[src/rtl/qspi_pkg.sv]
// -----------------------------------------------------------------------------
// qspi_pkg
// Shared definitions for the QSPI NOR target I/O block: lane-width encoding,
// frame state encoding, header field sizes and small lane helpers.
// -----------------------------------------------------------------------------
package qspi_pkg;

    // Lane width selector. Code 3 is treated exactly like code 2 (quad).
    typedef enum logic [1:0] {
        WIDTH_X1     = 2'd0,
        WIDTH_X2     = 2'd1,
        WIDTH_X4     = 2'd2,
        WIDTH_X4_ALT = 2'd3
    } width_e;

    typedef enum logic [2:0] {
        ST_IDLE = 3'd0,
        ST_CMD  = 3'd1,
        ST_ADDR = 3'd2,
        ST_DMY  = 3'd3,
        ST_DATA = 3'd4
    } state_e;

    localparam int CMD_BITS  = 8;
    localparam int ADDR_BITS = 24;
    localparam int HDR_BITS  = CMD_BITS + ADDR_BITS;

    // Number of bits moved per sclk cycle.
    function automatic logic [2:0] lane_count(input width_e w);
        case (w)
            WIDTH_X1: return 3'd1;
            WIDTH_X2: return 3'd2;
            default:  return 3'd4;
        endcase
    endfunction

    // Lanes the target drives during the data phase. Single-lane reads go
    // out on lane 1, as on a classic SPI NOR (IO1 = MISO).
    function automatic logic [3:0] lane_enable(input width_e w);
        case (w)
            WIDTH_X1: return 4'b0010;
            WIDTH_X2: return 4'b0011;
            default:  return 4'b1111;
        endcase
    endfunction

endpackage

[src/rtl/qspi_sync.sv]
// -----------------------------------------------------------------------------
// qspi_sync
// Multi-stage flip-flop synchronizer for a vector of asynchronous inputs.
//   clk   : system clock
//   rstn  : asynchronous active-low reset, clears every stage to 0
//   d     : asynchronous inputs
//   q     : inputs after STAGES flops in the clk domain
// -----------------------------------------------------------------------------
module qspi_sync #(
    parameter int STAGES = 2,
    parameter int WIDTH  = 1
) (
    input  logic             clk,
    input  logic             rstn,
    input  logic [WIDTH-1:0] d,
    output logic [WIDTH-1:0] q
);

    logic [WIDTH-1:0] stage [STAGES];

    // NOTE: the stage array is a handful of flops, not a RAM, so it is safe
    // (and required here) to reset every element.
    always_ff @(posedge clk or negedge rstn) begin
        if (!rstn) begin
            for (int i = 0; i < STAGES; i++) stage[i] <= '0;
        end else begin
            // NOTE: non-blocking assignments make each stage take the previous
            // stage's old value, giving a true shift chain.
            stage[0] <= d;
            for (int i = 1; i < STAGES; i++) stage[i] <= stage[i-1];
        end
    end

    assign q = stage[STAGES-1];

endmodule

[src/rtl/qspinor_target_io.sv]
// -----------------------------------------------------------------------------
// qspinor_target_io
// QSPI NOR-style target front end (SPI mode 0). Receives an 8-bit command and
// a 24-bit address over 1/2/4 lanes, waits DMY_CYCLES dummy clocks, then
// streams read bytes from an upstream byte source until chip select rises.
// All serial inputs are oversampled in the clk domain (f_sclk <= f_clk/8).
//   clk, rstn           : system clock, asynchronous active-low reset
//   width               : lane width, sampled at the start of each frame
//   qspi_sclk/csb/mosi  : host clock, chip select (active-low), host lanes
//   qspi_miso, qspi_dir : target lanes and per-lane output enables
//   cmd, addr, hdr_vld  : received header and its one-clk valid pulse
//   rd_rdy, rd_d, rd_req: read byte source handshake (rd_req pops rd_d)
//   underrun            : sticky, a byte was needed while rd_rdy was low
//   busy                : a frame is in progress
// -----------------------------------------------------------------------------
module qspinor_target_io #(
    parameter int DMY_CYCLES  = 8,
    parameter int SYNC_STAGES = 2
) (
    input  logic        clk,
    input  logic        rstn,
    input  logic [1:0]  width,
    input  logic        qspi_sclk,
    input  logic        qspi_csb,
    input  logic [3:0]  qspi_mosi,
    output logic [3:0]  qspi_miso,
    output logic [3:0]  qspi_dir,
    output logic [7:0]  cmd,
    output logic [23:0] addr,
    output logic        hdr_vld,
    input  logic        rd_rdy,
    input  logic [7:0]  rd_d,
    output logic        rd_req,
    output logic        underrun,
    output logic        busy
);

    import qspi_pkg::*;

    localparam logic [5:0] CMD_END = 6'(CMD_BITS);
    localparam logic [5:0] HDR_END = 6'(HDR_BITS);
    localparam logic [7:0] DMY_N   = 8'(DMY_CYCLES);

    // ------------------------------------------------------------------
    // Synchronization and edge detection
    // ------------------------------------------------------------------
    logic [5:0] sync_q;
    logic       s_sclk, s_csb;
    logic [3:0] s_mosi;
    logic       sclk_q, csb_q;
    logic       sclk_rise, sclk_fall, csb_rise, csb_fall;

    // Synchronizer and edge history reset to 0, so csb looks low out of
    // reset. A host already mid-frame therefore produces no csb fall; the
    // frame is ignored until csb goes high and then low again.
    qspi_sync #(
        .STAGES (SYNC_STAGES),
        .WIDTH  (6)
    ) u_sync (
        .clk  (clk),
        .rstn (rstn),
        .d    ({qspi_sclk, qspi_csb, qspi_mosi}),
        .q    (sync_q)
    );

    assign s_sclk    = sync_q[5];
    assign s_csb     = sync_q[4];
    assign s_mosi    = sync_q[3:0];
    assign sclk_rise =  s_sclk & ~sclk_q;
    assign sclk_fall = ~s_sclk &  sclk_q;
    assign csb_rise  =  s_csb  & ~csb_q;
    assign csb_fall  = ~s_csb  &  csb_q;

    // ------------------------------------------------------------------
    // State and datapath registers
    // ------------------------------------------------------------------
    state_e      state, state_nxt;
    width_e      wid;
    logic [31:0] hdr_sh;     // cmd and addr shift in back to back
    logic [5:0]  bit_cnt;    // header bits received so far
    logic [7:0]  dmy_cnt;
    logic [7:0]  out_byte;   // bits of the current byte not yet presented
    logic [3:0]  out_cnt;    // 0 means the next fall is a byte boundary
    logic        hdr_done;

    // ------------------------------------------------------------------
    // Combinational next values
    // ------------------------------------------------------------------
    logic [2:0]  n_lanes;
    logic [5:0]  cnt_nxt;
    logic [31:0] hdr_sh_nxt;
    logic [7:0]  load_byte, out_src, out_byte_nxt;
    logic [3:0]  miso_nxt, out_cnt_nxt;

    assign n_lanes     = lane_count(wid);
    assign cnt_nxt     = bit_cnt + {3'b000, n_lanes};
    assign load_byte   = rd_rdy ? rd_d : 8'hFF;
    assign out_src     = (out_cnt == 4'd0) ? load_byte : out_byte;
    assign out_cnt_nxt = (out_cnt == 4'd0) ? 4'd8 - {1'b0, n_lanes}
                                           : out_cnt - {1'b0, n_lanes};

    always_comb begin
        // NOTE: every output of this block gets a default first so that no
        // path through the case statements can infer a latch.
        hdr_sh_nxt   = {hdr_sh[27:0], s_mosi};
        miso_nxt     = out_src[7:4];
        out_byte_nxt = {out_src[3:0], 4'b0000};
        case (wid)
            WIDTH_X1: begin
                hdr_sh_nxt   = {hdr_sh[30:0], s_mosi[0]};
                miso_nxt     = {2'b00, out_src[7], 1'b0};
                out_byte_nxt = {out_src[6:0], 1'b0};
            end
            WIDTH_X2: begin
                hdr_sh_nxt   = {hdr_sh[29:0], s_mosi[1:0]};
                miso_nxt     = {2'b00, out_src[7:6]};
                out_byte_nxt = {out_src[5:0], 2'b00};
            end
            default: ;
        endcase
    end

    // Next-state logic. A csb rise wins over any sclk edge seen in the same
    // clk so a frame can always be abandoned.
    always_comb begin
        state_nxt = state;
        hdr_done  = 1'b0;
        if (csb_rise) begin
            state_nxt = ST_IDLE;
        end else if (csb_fall && state == ST_IDLE) begin
            state_nxt = ST_CMD;
        end else if (sclk_rise) begin
            case (state)
                ST_CMD: begin
                    if (cnt_nxt == CMD_END) state_nxt = ST_ADDR;
                end
                ST_ADDR: begin
                    if (cnt_nxt == HDR_END) begin
                        hdr_done  = 1'b1;
                        state_nxt = (DMY_CYCLES == 0) ? ST_DATA : ST_DMY;
                    end
                end
                ST_DMY: begin
                    if (dmy_cnt + 8'd1 == DMY_N) state_nxt = ST_DATA;
                end
                default: ;
            endcase
        end
    end

    always_ff @(posedge clk or negedge rstn) begin
        if (!rstn) state <= ST_IDLE;
        else       state <= state_nxt;
    end

    always_ff @(posedge clk or negedge rstn) begin
        if (!rstn) begin
            sclk_q    <= 1'b0;
            csb_q     <= 1'b0;
            wid       <= WIDTH_X1;
            hdr_sh    <= '0;
            bit_cnt   <= '0;
            dmy_cnt   <= '0;
            out_byte  <= '0;
            out_cnt   <= '0;
            qspi_miso <= '0;
            qspi_dir  <= '0;
            cmd       <= '0;
            addr      <= '0;
            hdr_vld   <= 1'b0;
            rd_req    <= 1'b0;
            underrun  <= 1'b0;
        end else begin
            sclk_q  <= s_sclk;
            csb_q   <= s_csb;
            hdr_vld <= 1'b0;
            rd_req  <= 1'b0;
            if (csb_rise) begin
                // Release the bus and drop any partially shifted byte.
                qspi_dir  <= '0;
                qspi_miso <= '0;
                out_cnt   <= '0;
            end else if (csb_fall && state == ST_IDLE) begin
                wid      <= width_e'(width);
                hdr_sh   <= '0;
                bit_cnt  <= '0;
                dmy_cnt  <= '0;
                out_cnt  <= '0;
                underrun <= 1'b0;
            end else if (sclk_rise && (state == ST_CMD || state == ST_ADDR)) begin
                hdr_sh  <= hdr_sh_nxt;
                bit_cnt <= cnt_nxt;
                // cmd and addr commit together, so an aborted header leaves
                // both at their previous values.
                if (hdr_done) begin
                    cmd     <= hdr_sh_nxt[HDR_BITS-1 -: CMD_BITS];
                    addr    <= hdr_sh_nxt[ADDR_BITS-1:0];
                    hdr_vld <= 1'b1;
                end
            end else if (sclk_rise && state == ST_DMY) begin
                dmy_cnt <= dmy_cnt + 8'd1;
            end else if (sclk_fall && state == ST_DATA) begin
                qspi_dir  <= lane_enable(wid);
                qspi_miso <= miso_nxt;
                out_byte  <= out_byte_nxt;
                out_cnt   <= out_cnt_nxt;
                if (out_cnt == 4'd0) begin
                    if (rd_rdy) rd_req   <= 1'b1;
                    else        underrun <= 1'b1;
                end
            end
        end
    end

    assign busy = (state != ST_IDLE);

endmodule

[config.mk]
export PLATFORM = asap7
export DESIGN_NAME = qspinor_target_io
export DESIGN_NICKNAME = d
export VERILOG_FILES = /design/src/rtl/qspi_pkg.sv /design/src/rtl/qspi_sync.sv /design/src/rtl/qspinor_target_io.sv
export SDC_FILE = /design/constraint.sdc
export NUM_CORES = 1
export LEC_CHECK = 0
export ABC_AREA = 1
export BUFFER_PORTS_ARGS = -buffer_cell BUFx2_ASAP7_75t_R
export CORE_MARGIN = 1.5
export CORE_UTILIZATION = 45
export CORNER = TC
export DETAILED_ROUTE_END_ITERATION = 8
export PLACE_DENSITY = 0.73
export SYNTH_ARGS = -nofsm -noshare
export SYNTH_HDL_FRONTEND = slang
export SYNTH_SLANG_ARGS = --single-unit
[constraint.sdc]
# times in ps, capacitances in fF
create_clock -name clk -period 380 [get_ports clk]
set_input_delay 76 -clock clk [delete_from_list [all_inputs] [get_ports clk]]
set_output_delay 76 -clock clk [all_outputs]
set_load 5 [all_outputs]
==> flow_summary.ini, run 1 <==
[setup_path]
criticalPathCategory = register to register
cp_num_cells = 11
cpMaxStageDelayCell = DFFASRHQNx1
worstPathRequired_ps = 442
critPathBufInv = 2
slowest_delay_ps = 64
cp.arrival_ps = 438
reg2reg_depth = 11
path_cells = BUFx6f -> XOR2x2 -> NAND3x2 -> AOI21x1 -> XOR2x2 -> NOR2x2 -> NAND2x2 -> NOR2x2 -> BUFx6f -> NOR2x1 -> AO21x1
endpoint_kind = register
cp_top_family = simple AND/OR/NAND/NOR gates
start_kind = register
cp_max_fo = 18

[synthesis]
async_reset_ff_share_pct = 100
yosysWarnings = 1
ys_seq_area_share_pct = 50.1
ys_types = 34
avgSynthCellArea_sq_um = 0.146
synth_ff_type = DFFASRHQNx1
syn_area_sq_um = 88.5
synth_seq_cells = 117
syn_inst = 607

[cells_and_area]
drive_gt1_share_pct = 23.5
layout_common_cells = 134 x INVx1, 117 x DFFASRHQNx1, 117 x TIEHIx1
final_common_cell = INVx1
diodes = 0
syn_to_final_growth_pct = 21.7
fin_util_pct = 55.9
final_cells = 925
fin_nets = 833

[cts]
cts_max_path_buffers = 2
cts.clk_slew.worst_paths_ps = 14
cts_tree = done
htreeDepth = 4
ctsRootBufferMaster = BUFx4
cts_sinks = 117
cts_buffers = 17
insertion_delay_ps = 83

[global_route]
gr-usage-all-layers_pct = 7.02
gr-total-overflow = 0
grt_pass1_wl_microns = 2660
grt_max_degree = 48
grt_pass1_vias = 5604

[drt]
wl_per_cell_microns = 1.79
wirelength_microns = 1660
wl_m3_microns = 843
num_vias = 6095
dr.pass1.iters = 4
drt-m2-wl_microns = 619
wl_m4_microns = 153
ant_nets = 0
viasPerCell = 6.59
drc = 0
drt_iter0_drc = 184

[sta]
setup_viol = 0
max_slew.worst_pin.slew_ps = 158
drv_slew = 0
fmax_mhz = 2660
rsz0062_at_grt = true
period_needed_ps = 376
slew_headroom_pct = 50.5
whs_ps = 11.3
period_share_pct = 99.0
final.setup_skew_ps = 5.11
fin_ws_ps = 3.83
hold_viol_final = 0

[die]
rows = 51
fp.coreArea_sq_um = 193
dieHeight_microns = 17.0
fp.dieW_microns = 17.0
io_pins = 63
dieArea_sq_um = 290
start_util_pct = 45.9

[power]
power_w = 0.00112
p_leak_nw = 80.9
vdd_drop_max_mv = 4.09
p_per_area_nw_per_um2 = 10400

[hold_path]
hp-class = input port to register
hold_depth = 2

[placed_design]
place_hpwl_microns = 1140
dp_slack_ps = 2.53
globalplace.congestion = 0.535
io_buffers = 62
place_inst = 876

[status]
outcome = finished, final reports clean

[run]
max_cap_violations = 0
==> area by class of cell <==
cell class / instances / area (sq um)
Clock inverter: 6 / 0.467
Tap cell: 102 / 2.97
Timing Repair Buffer: 104 / 8.76
Fill cell: 973 / 84.9
Inverter: 135 / 5.95
Tie cell: 117 / 5.12
Sequential cell: 117 / 44.4
Multi-Input combinational cell: 320 / 35.3
Clock buffer: 24 / 4.68
==> Yosys cell counts (2+ instances only) <==
cell type,n,area (sq um)
XOR2x2,8,1.28
AO221x1,3,0.437
AND4x1,4,0.408
NOR2x2,2,0.292
AOI22x1,11,1.60
NAND2x1,16,1.40
NAND2x2,3,0.437
BUFx6f,3,0.437
AO22x1,36,4.72
AO21x2,20,2.04
AO21x1,49,4.29
AND2x2,6,0.525
AOI21x1,11,1.28
OAI21x1,9,1.05
AO32x1,44,5.13
OA21x2,9,0.919
INVx1,134,5.86
DFFASRHQNx1,117,44.4
BUFx3,2,0.175
NAND3x1,4,0.642
BUFx2,26,1.90
FAx1,2,0.408
BUFx12f,3,0.787
AOI211x1,3,0.525
NOR2x1,54,4.72
NOR3x1,4,0.642
AND3x1,17,1.49
==> registers in the layout, summed over array words and instances (netlist names), 2 cells and up <==
name,count
addr,24
bit_cnt,6
cmd,8
dmy_cnt,8
hdr_sh,31
out_byte,7
out_cnt,4
qspi_dir,3
qspi_miso,4
state,3
u_sync.q,6
u_sync.stage,6
wid,2
==> metrics by stage <==
stage               area, sq um  TNS, ps
floorplan                  93.5        0
global placement            100        0
detailed placement          100        0
CTS                         106        0
global route                108     -150
finish                      108        0
==> routing by layer <==
| metal | global-route usage, % | part of all wire [%] |
|---|---|---|
| M4 | 2.47 | 9.2 |
| M7 | 0 | 0 |
| M3 | 14.2 | 51 |
| M5 | 1.72 | 2.4 |
| M6 | 0 | 0 |
| M2 | 16.0 | 37 |
==> what timing repair did <==
action                     CTS  global route
pin swaps                    0             1
hold buffers                 6             0
setup buffers                2             7
gates resized for setup      0            14
hold endpoints to repair     6             0
setup endpoints to repair    5            31
gates cloned                 0             4
==> worst paths after layout <==
path                                 startpoint               end  slack (ps)
max in group asynchronous                  rstn        hdr_sh[15]         261
worst min register to register  u_sync.stage[8]       u_sync.q[2]          43
worst min-delay path                   qspi_csb  u_sync.stage[10]          11
worst max-delay path                     wid[1]           addr[3]           4
min in group asynchronous                  rstn        dmy_cnt[1]          14
worst max register to register           wid[1]           addr[3]           4
==> report_power, final <==
group / switching, W / internal, W
logic: 0.000250 / 0.000152
registers: 0.0000257 / 0.000284
clock network: 0.000148 / 0.000257
==> cell families after synthesis <==
logic type	share of synthesized area, %
AO/OA/AOI/OAI	25.0
AND/OR/NAND/NOR	12.1
buffers and inverters	10.6
adder cells (fa/ha/maj)	0.461
flip-flops	50.1
XOR/XNOR	1.63
other	0.0494
(Power assumes the default switching activity.)
==> run 2: changes to the inputs <==
--- a/config.mk
+++ b/config.mk
@@ -8,10 +8,10 @@
 export ABC_AREA = 1
 export BUFFER_PORTS_ARGS = -buffer_cell BUFx2_ASAP7_75t_R
 export CORE_MARGIN = 1.5
-export CORE_UTILIZATION = 45
+export CORE_UTILIZATION = 50
 export CORNER = TC
 export DETAILED_ROUTE_END_ITERATION = 8
-export PLACE_DENSITY = 0.73
+export PLACE_DENSITY = 0.77
 export SYNTH_ARGS = -nofsm -noshare
 export SYNTH_HDL_FRONTEND = slang
 export SYNTH_SLANG_ARGS = --single-unit
==> constraint.sdc (replaced) <==
# times in ps, capacitances in fF
create_clock -name clk -period 370 [get_ports clk]
set_input_delay 74 -clock clk [delete_from_list [all_inputs] [get_ports clk]]
set_output_delay 74 -clock clk [all_outputs]
set_load 5 [all_outputs]
==> run 2 against run 1 <==
Final cell count shrank 0.11%. Utilization up 7.0 points. Critical path depth grew 3. Sequential power grew 2%. Critical endpoint is now addr[22]. Largest cell class unchanged. Largest power group unchanged.
==> flow_summary.ini, run 2 (synthesis results as in run 1) <==
[cells_and_area]
fill_cells = 827
top_register = hdr_sh
fin_nets = 836
final_common_cell = INVx1
drive_gt1_share_pct = 23.8
diodes = 0
syn_to_final_growth_pct = 22.4
largest_reg_flops = 31
reg.largest.list = hdr_sh: 31 flops, addr: 24 flops
layout_common_cells = 134 x INVx1, 117 x DFFASRHQNx1, 117 x TIEHIx1
multi_input_area_sq_um = 35.1
regArea_sq_um = 44.4

[sta]
period_share_pct = 99.5
whs_ps = 4.00
fmax_mhz = 2720
max_slew.worst_pin.slew_ps = 165
period_needed_ps = 368
hold_viol_final = 0
drv_slew = 0
slew_headroom_pct = 48.3
rsz0062_at_grt = true
final.setup_skew_ps = 5.85
setup_viol = 0

[setup_path]
cp_max_fo = 8
worstPathRequired_ps = 433
crit_start = wid[1]
r2r_start = wid[1]
reg2reg_slack_ps = 2
criticalPathCategory = register to register
cp.arrival_ps = 431
start_kind = register
endpoint_kind = register

[die]
start_util_pct = 51.4
fp.coreArea_sq_um = 172
fp.dieW_microns = 16.3
dieHeight_microns = 16.3
io_pins = 63
rows = 48
dieArea_sq_um = 266

[global_route]
grt_pass1_vias = 5814
grt_max_degree = 46
gr-total-overflow = 0
grt_pass1_wl_microns = 2710
gr-usage-all-layers_pct = 7.70

[drt]
wl_per_cell_microns = 1.84
dr.pass1.iters = 4
drc = 0
ant_nets = 0
viasPerCell = 6.77
drt_iter0_drc = 119
wirelength_microns = 1700
num_vias = 6254

[power]
p_per_area_nw_per_um2 = 10800
internal-power_w = 0.000738
vdd_drop_max_mv = 4.59
p_clk_share_pct = 37.3
seqPwrFrac_pct = 27.0
p_comb_share_pct = 35.6
power.switching_w = 0.000435
switching_share_pct = 37.1
p_leak_nw = 83.3
power_w = 0.00117

[cts]
cts_max_path_buffers = 2
htreeDepth = 4
ctsRootBufferMaster = BUFx4
cts_tree = done
cts_buffers = 17
cts.clk_slew.worst_paths_ps = 14
insertion_delay_ps = 84
cts_sinks = 117

[placed_design]
place_hpwl_microns = 1160
globalplace.congestion = 0.543
io_buffers = 62

[status]
outcome = finished, final reports clean

[hold_path]
hp-class = input port to asynchronous set/reset pin

[run]
max_cap_violations = 0
[run 2: cell types whose count changed in the layout (fill, tap and decap cells not counted), sizes merged]
cell | before | now
INV | 141 | 139
BUF | 128 | 136
NOR2 | 57 | 56
[run 2: final timing paths]
path,to,cells past startpoint
worst min-delay path,u_sync.q[1],1
worst min register to register,u_sync.q[1],1
max in group asynchronous,addr[16],2
worst max register to register,addr[22],14
min in group clk,u_sync.stage[10],2
worst max-delay path,addr[22],14
[run 2: per-stage QoR]
step           cells  setup TNS [ps]  utilization [%]  instance area [sq um]  setup WS (ps)
3_5_place_dp     867           -19.0             57.9                   99.6          -2.40
3_3_place_gp     867               0             57.9                   99.6           5.93
6_report         924               0             62.9                    108           1.98
4_1_cts          910               0             61.7                    106           4.43
2_1_floorplan    723               0                -                   93.6          0.117
5_1_grt          924            -115             62.9                    108          -7.94
[run 2: metal layers]
metal | part of all wire [%] | track usage, % | vias up | wire length [microns]
M1 | - | - | 2334 | -
M2 | 34 | 16.4 | 3450 | 570
M3 | 53 | 16.0 | 408 | 905
M4 | 9.6 | 2.47 | 62 | 164
M5 | 3.5 | 2.70 | 0 | 59
M6 | 0 | 0 | 0 | 0
M7 | 0 | 0 | - | 0
[run 2: power groups by stage]
| stage | Clock, W | Sequential, W | Combinational, W |
|---|---|---|---|
| floorplan | 0 | 0.000321 | 0.000333 |
| global placement | 0 | 0.000325 | 0.000381 |
| detailed placement | 0 | 0.000325 | 0.000389 |
| CTS | 0.000442 | 0.000317 | 0.000404 |
| global route | 0.000455 | 0.000319 | 0.000437 |
| finish | 0.000438 | 0.000317 | 0.000418 |
[run 2: repair_timing]
item                       4_1_cts  5_1_grt
hold buffers                     6        0
setup buffers                    5        8
hold endpoints to repair         6        0
gates resized for setup          2       17
gates cloned                     0        6
pin swaps                        3        8
setup endpoints to repair       32       31
[run 2: critical path, stage by stage, from the launching register on]
cell         delay [ps]
DFFASRHQNx1          64
BUFx6f               28
XOR2x2               37
NAND3x1              14
BUFx3                23
NAND2x2              12
NOR2x1               15
OAI21x1              22
NOR2x2               18
NAND2x2              18
NOR2x2               17
BUFx6f               24
BUFx6f               22
NOR2x1               12
AO21x2               18
[run 2: area by class of cell]
type / count / area share (%)
repair buffers: 108 / 8.78
clock inverters: 4 / 0.296
inverters: 135 / 5.51
clock buffers: 28 / 4.77
well taps: 96 / 2.59
tie cells: 117 / 4.73
multi-input cells: 319 / 32.4
flip-flops and latches: 117 / 41.0
==> run 3: changes to the inputs <==
==> constraint.sdc (replaced) <==
# times in ps, capacitances in fF
create_clock -name clk -period 370 [get_ports clk]
set_input_delay 37 -clock clk [delete_from_list [all_inputs] [get_ports clk]]
set_output_delay 37 -clock clk [all_outputs]
set_load 5 [all_outputs]
==> run 3 against run 2 <==
Total power rose by 0.58%. Clock-buffer cell count unchanged. First-iteration DRC count rose by 36%. Cell area rose by 1.3%. Sequential power rose by 1%. Combinational power about the same. The flow now finishes with violations (negative setup slack).
==> flow_summary.ini, run 3 (synthesis results as in run 1) <==
[status]
outcome = finished with violations
violations = negative setup slack

[cts]
htreeDepth = 4
cts.clk_slew.worst_paths_ps = 13
cts_tree = done
insertion_delay_ps = 84
cts_max_path_buffers = 2
cts_sinks = 117
cts_buffers = 17
ctsRootBufferMaster = BUFx4

[setup_path]
cp_max_fo = 7
crit_start = wid[1]
cp.arrival_ps = 434
worstPathRequired_ps = 433
start_kind = register
endpoint_kind = register
criticalPathCategory = register to register
r2r_start = wid[1]

[drt]
viasPerCell = 6.77
wl_per_cell_microns = 1.81
drt_iter0_drc = 162
num_vias = 6415
wirelength_microns = 1710
ant_nets = 0
drc = 0
dr.pass1.iters = 6

[sta]
fin_ws_ps = -1.58
drv_slew = 0
setup_viol = 9
slew_headroom_pct = 30.4
hold_viol_final = 0
period_needed_ps = 372
max_slew.worst_pin.slew_ps = 223
rsz0062_at_grt = true
final.setup_skew_ps = 5.81
period_share_pct = 100
fmax_mhz = 2690
fin_tns_setup_ps = -5.66

[die]
rows = 48
dieHeight_microns = 16.3
fp.dieW_microns = 16.3
io_pins = 63
dieArea_sq_um = 266
start_util_pct = 51.4
fp.coreArea_sq_um = 172

[global_route]
grt-busiest-layer = M2
grt_pass1_wl_microns = 2760
grt_pass1_vias = 5854
m3_usage_pct = 16.3
grt_use_m4_pct = 2.35
gr-usage-all-layers_pct = 7.87
grt_max_degree = 46
m2_usage_pct = 17.0
gr-total-overflow = 0

[hold_path]
hp-class = input port to register
hp-start = rd_d[4]

[cells_and_area]
largest_reg_flops = 31
reg.largest.list = hdr_sh: 31 flops, addr: 24 flops
regArea_sq_um = 44.4
layout_common_cells = 134 x INVx1, 117 x DFFASRHQNx1, 117 x TIEHIx1
final_common_cell = INVx1
drive_gt1_share_pct = 25.9
fin_nets = 860
syn_to_final_growth_pct = 24.0
top_register = hdr_sh
diodes = 0
multi_input_area_sq_um = 35.2
fill_cells = 829

[power]
p_leak_nw = 83.5
vdd_drop_max_mv = 3.16
p_per_area_nw_per_um2 = 10800
power_w = 0.00118

[placed_design]
globalplace.congestion = 0.551
place_hpwl_microns = 1180
io_buffers = 62

[run]
max_cap_violations = 0
## run 3: changes by cell type in the layout (fill, tap and decap cells not counted)
cell	change
BUFx10	-1
BUFx4f	+3
BUFx2	+24
BUFx8	+2
BUFx12f	-2
BUFx6f	-3
NOR2x2	+1
## run 3: report_power, final
group / leakage (nW) / switching [W] / internal [W] / total, W
clock: 8.01 / 0.000150 / 0.000290 / 0.000440
sequential: 17.5 / 0.0000284 / 0.000292 / 0.000321
combinational: 58.0 / 0.000256 / 0.000163 / 0.000420
## run 3: layer usage
metal / vias up / routed length [microns]
M7: - / 0
M6: 0 / 0
M5: 2 / 58
M4: 59 / 190
M3: 472 / 900
M2: 3500 / 563
M1: 2382 / -
## run 3: critical path: stages (launching register included)
cell and delay [ps]:
DFFASRHQNx1 68, BUFx6f 30, XOR2x2 38, NAND3x1 14, BUFx3 24, NAND2x2 13
NOR2x1 14, OAI21x1 21, NOR2x2 17, NAND2x2 22, NOR2x2 24, BUFx6f 31
NOR2x1 12, AO21x2 17
## run 3: cell type report
class                   instances  area share [%]
well taps                      96            2.55
repair buffers                131            9.77
clock buffers                  28            4.77
tie cells                     117            4.66
flip-flops and latches        117            40.4
clock inverters                 4           0.292
multi-input cells             320            32.1
inverters                     135            5.44
## run 3: worst paths after layout
kind,endpoint,slack [ps],cells past startpoint
max in group asynchronous,cmd[7],262,4
min reg2reg,u_sync.q[1],44,1
max reg2reg,addr[19],-2,13
min in group asynchronous,u_sync.q[3],11,4
max,addr[19],-2,13
min,out_byte[5],4,5
## run 3: repair_timing
action                                  4_1_cts  5_1_grt
setup buffers                                 2        7
endpoints found under the setup margin       16       55
hold buffers                                 27        0
hold endpoints to repair                     56        0
gates resized for setup                       1       16
gates cloned                                  0        7
pin swaps                                     1        7
## run 3: per-stage QoR
step / std cells / cell area, sq um / hold slack [ps] / utilization (%) / setup slack, ps
after floorplan: 723 / 93.6 / 15.8 / - / 0.117
after global placement: 873 / 100 / 42.4 / 58.1 / 7.41
after detailed placement: 873 / 100 / 42.5 / 58.1 / -0.982
after CTS: 934 / 108 / 0.203 / 62.6 / 0.390
after global routing: 948 / 110 / 1.54 / 63.7 / -14.8
final: 948 / 110 / 3.82 / 63.7 / -1.58
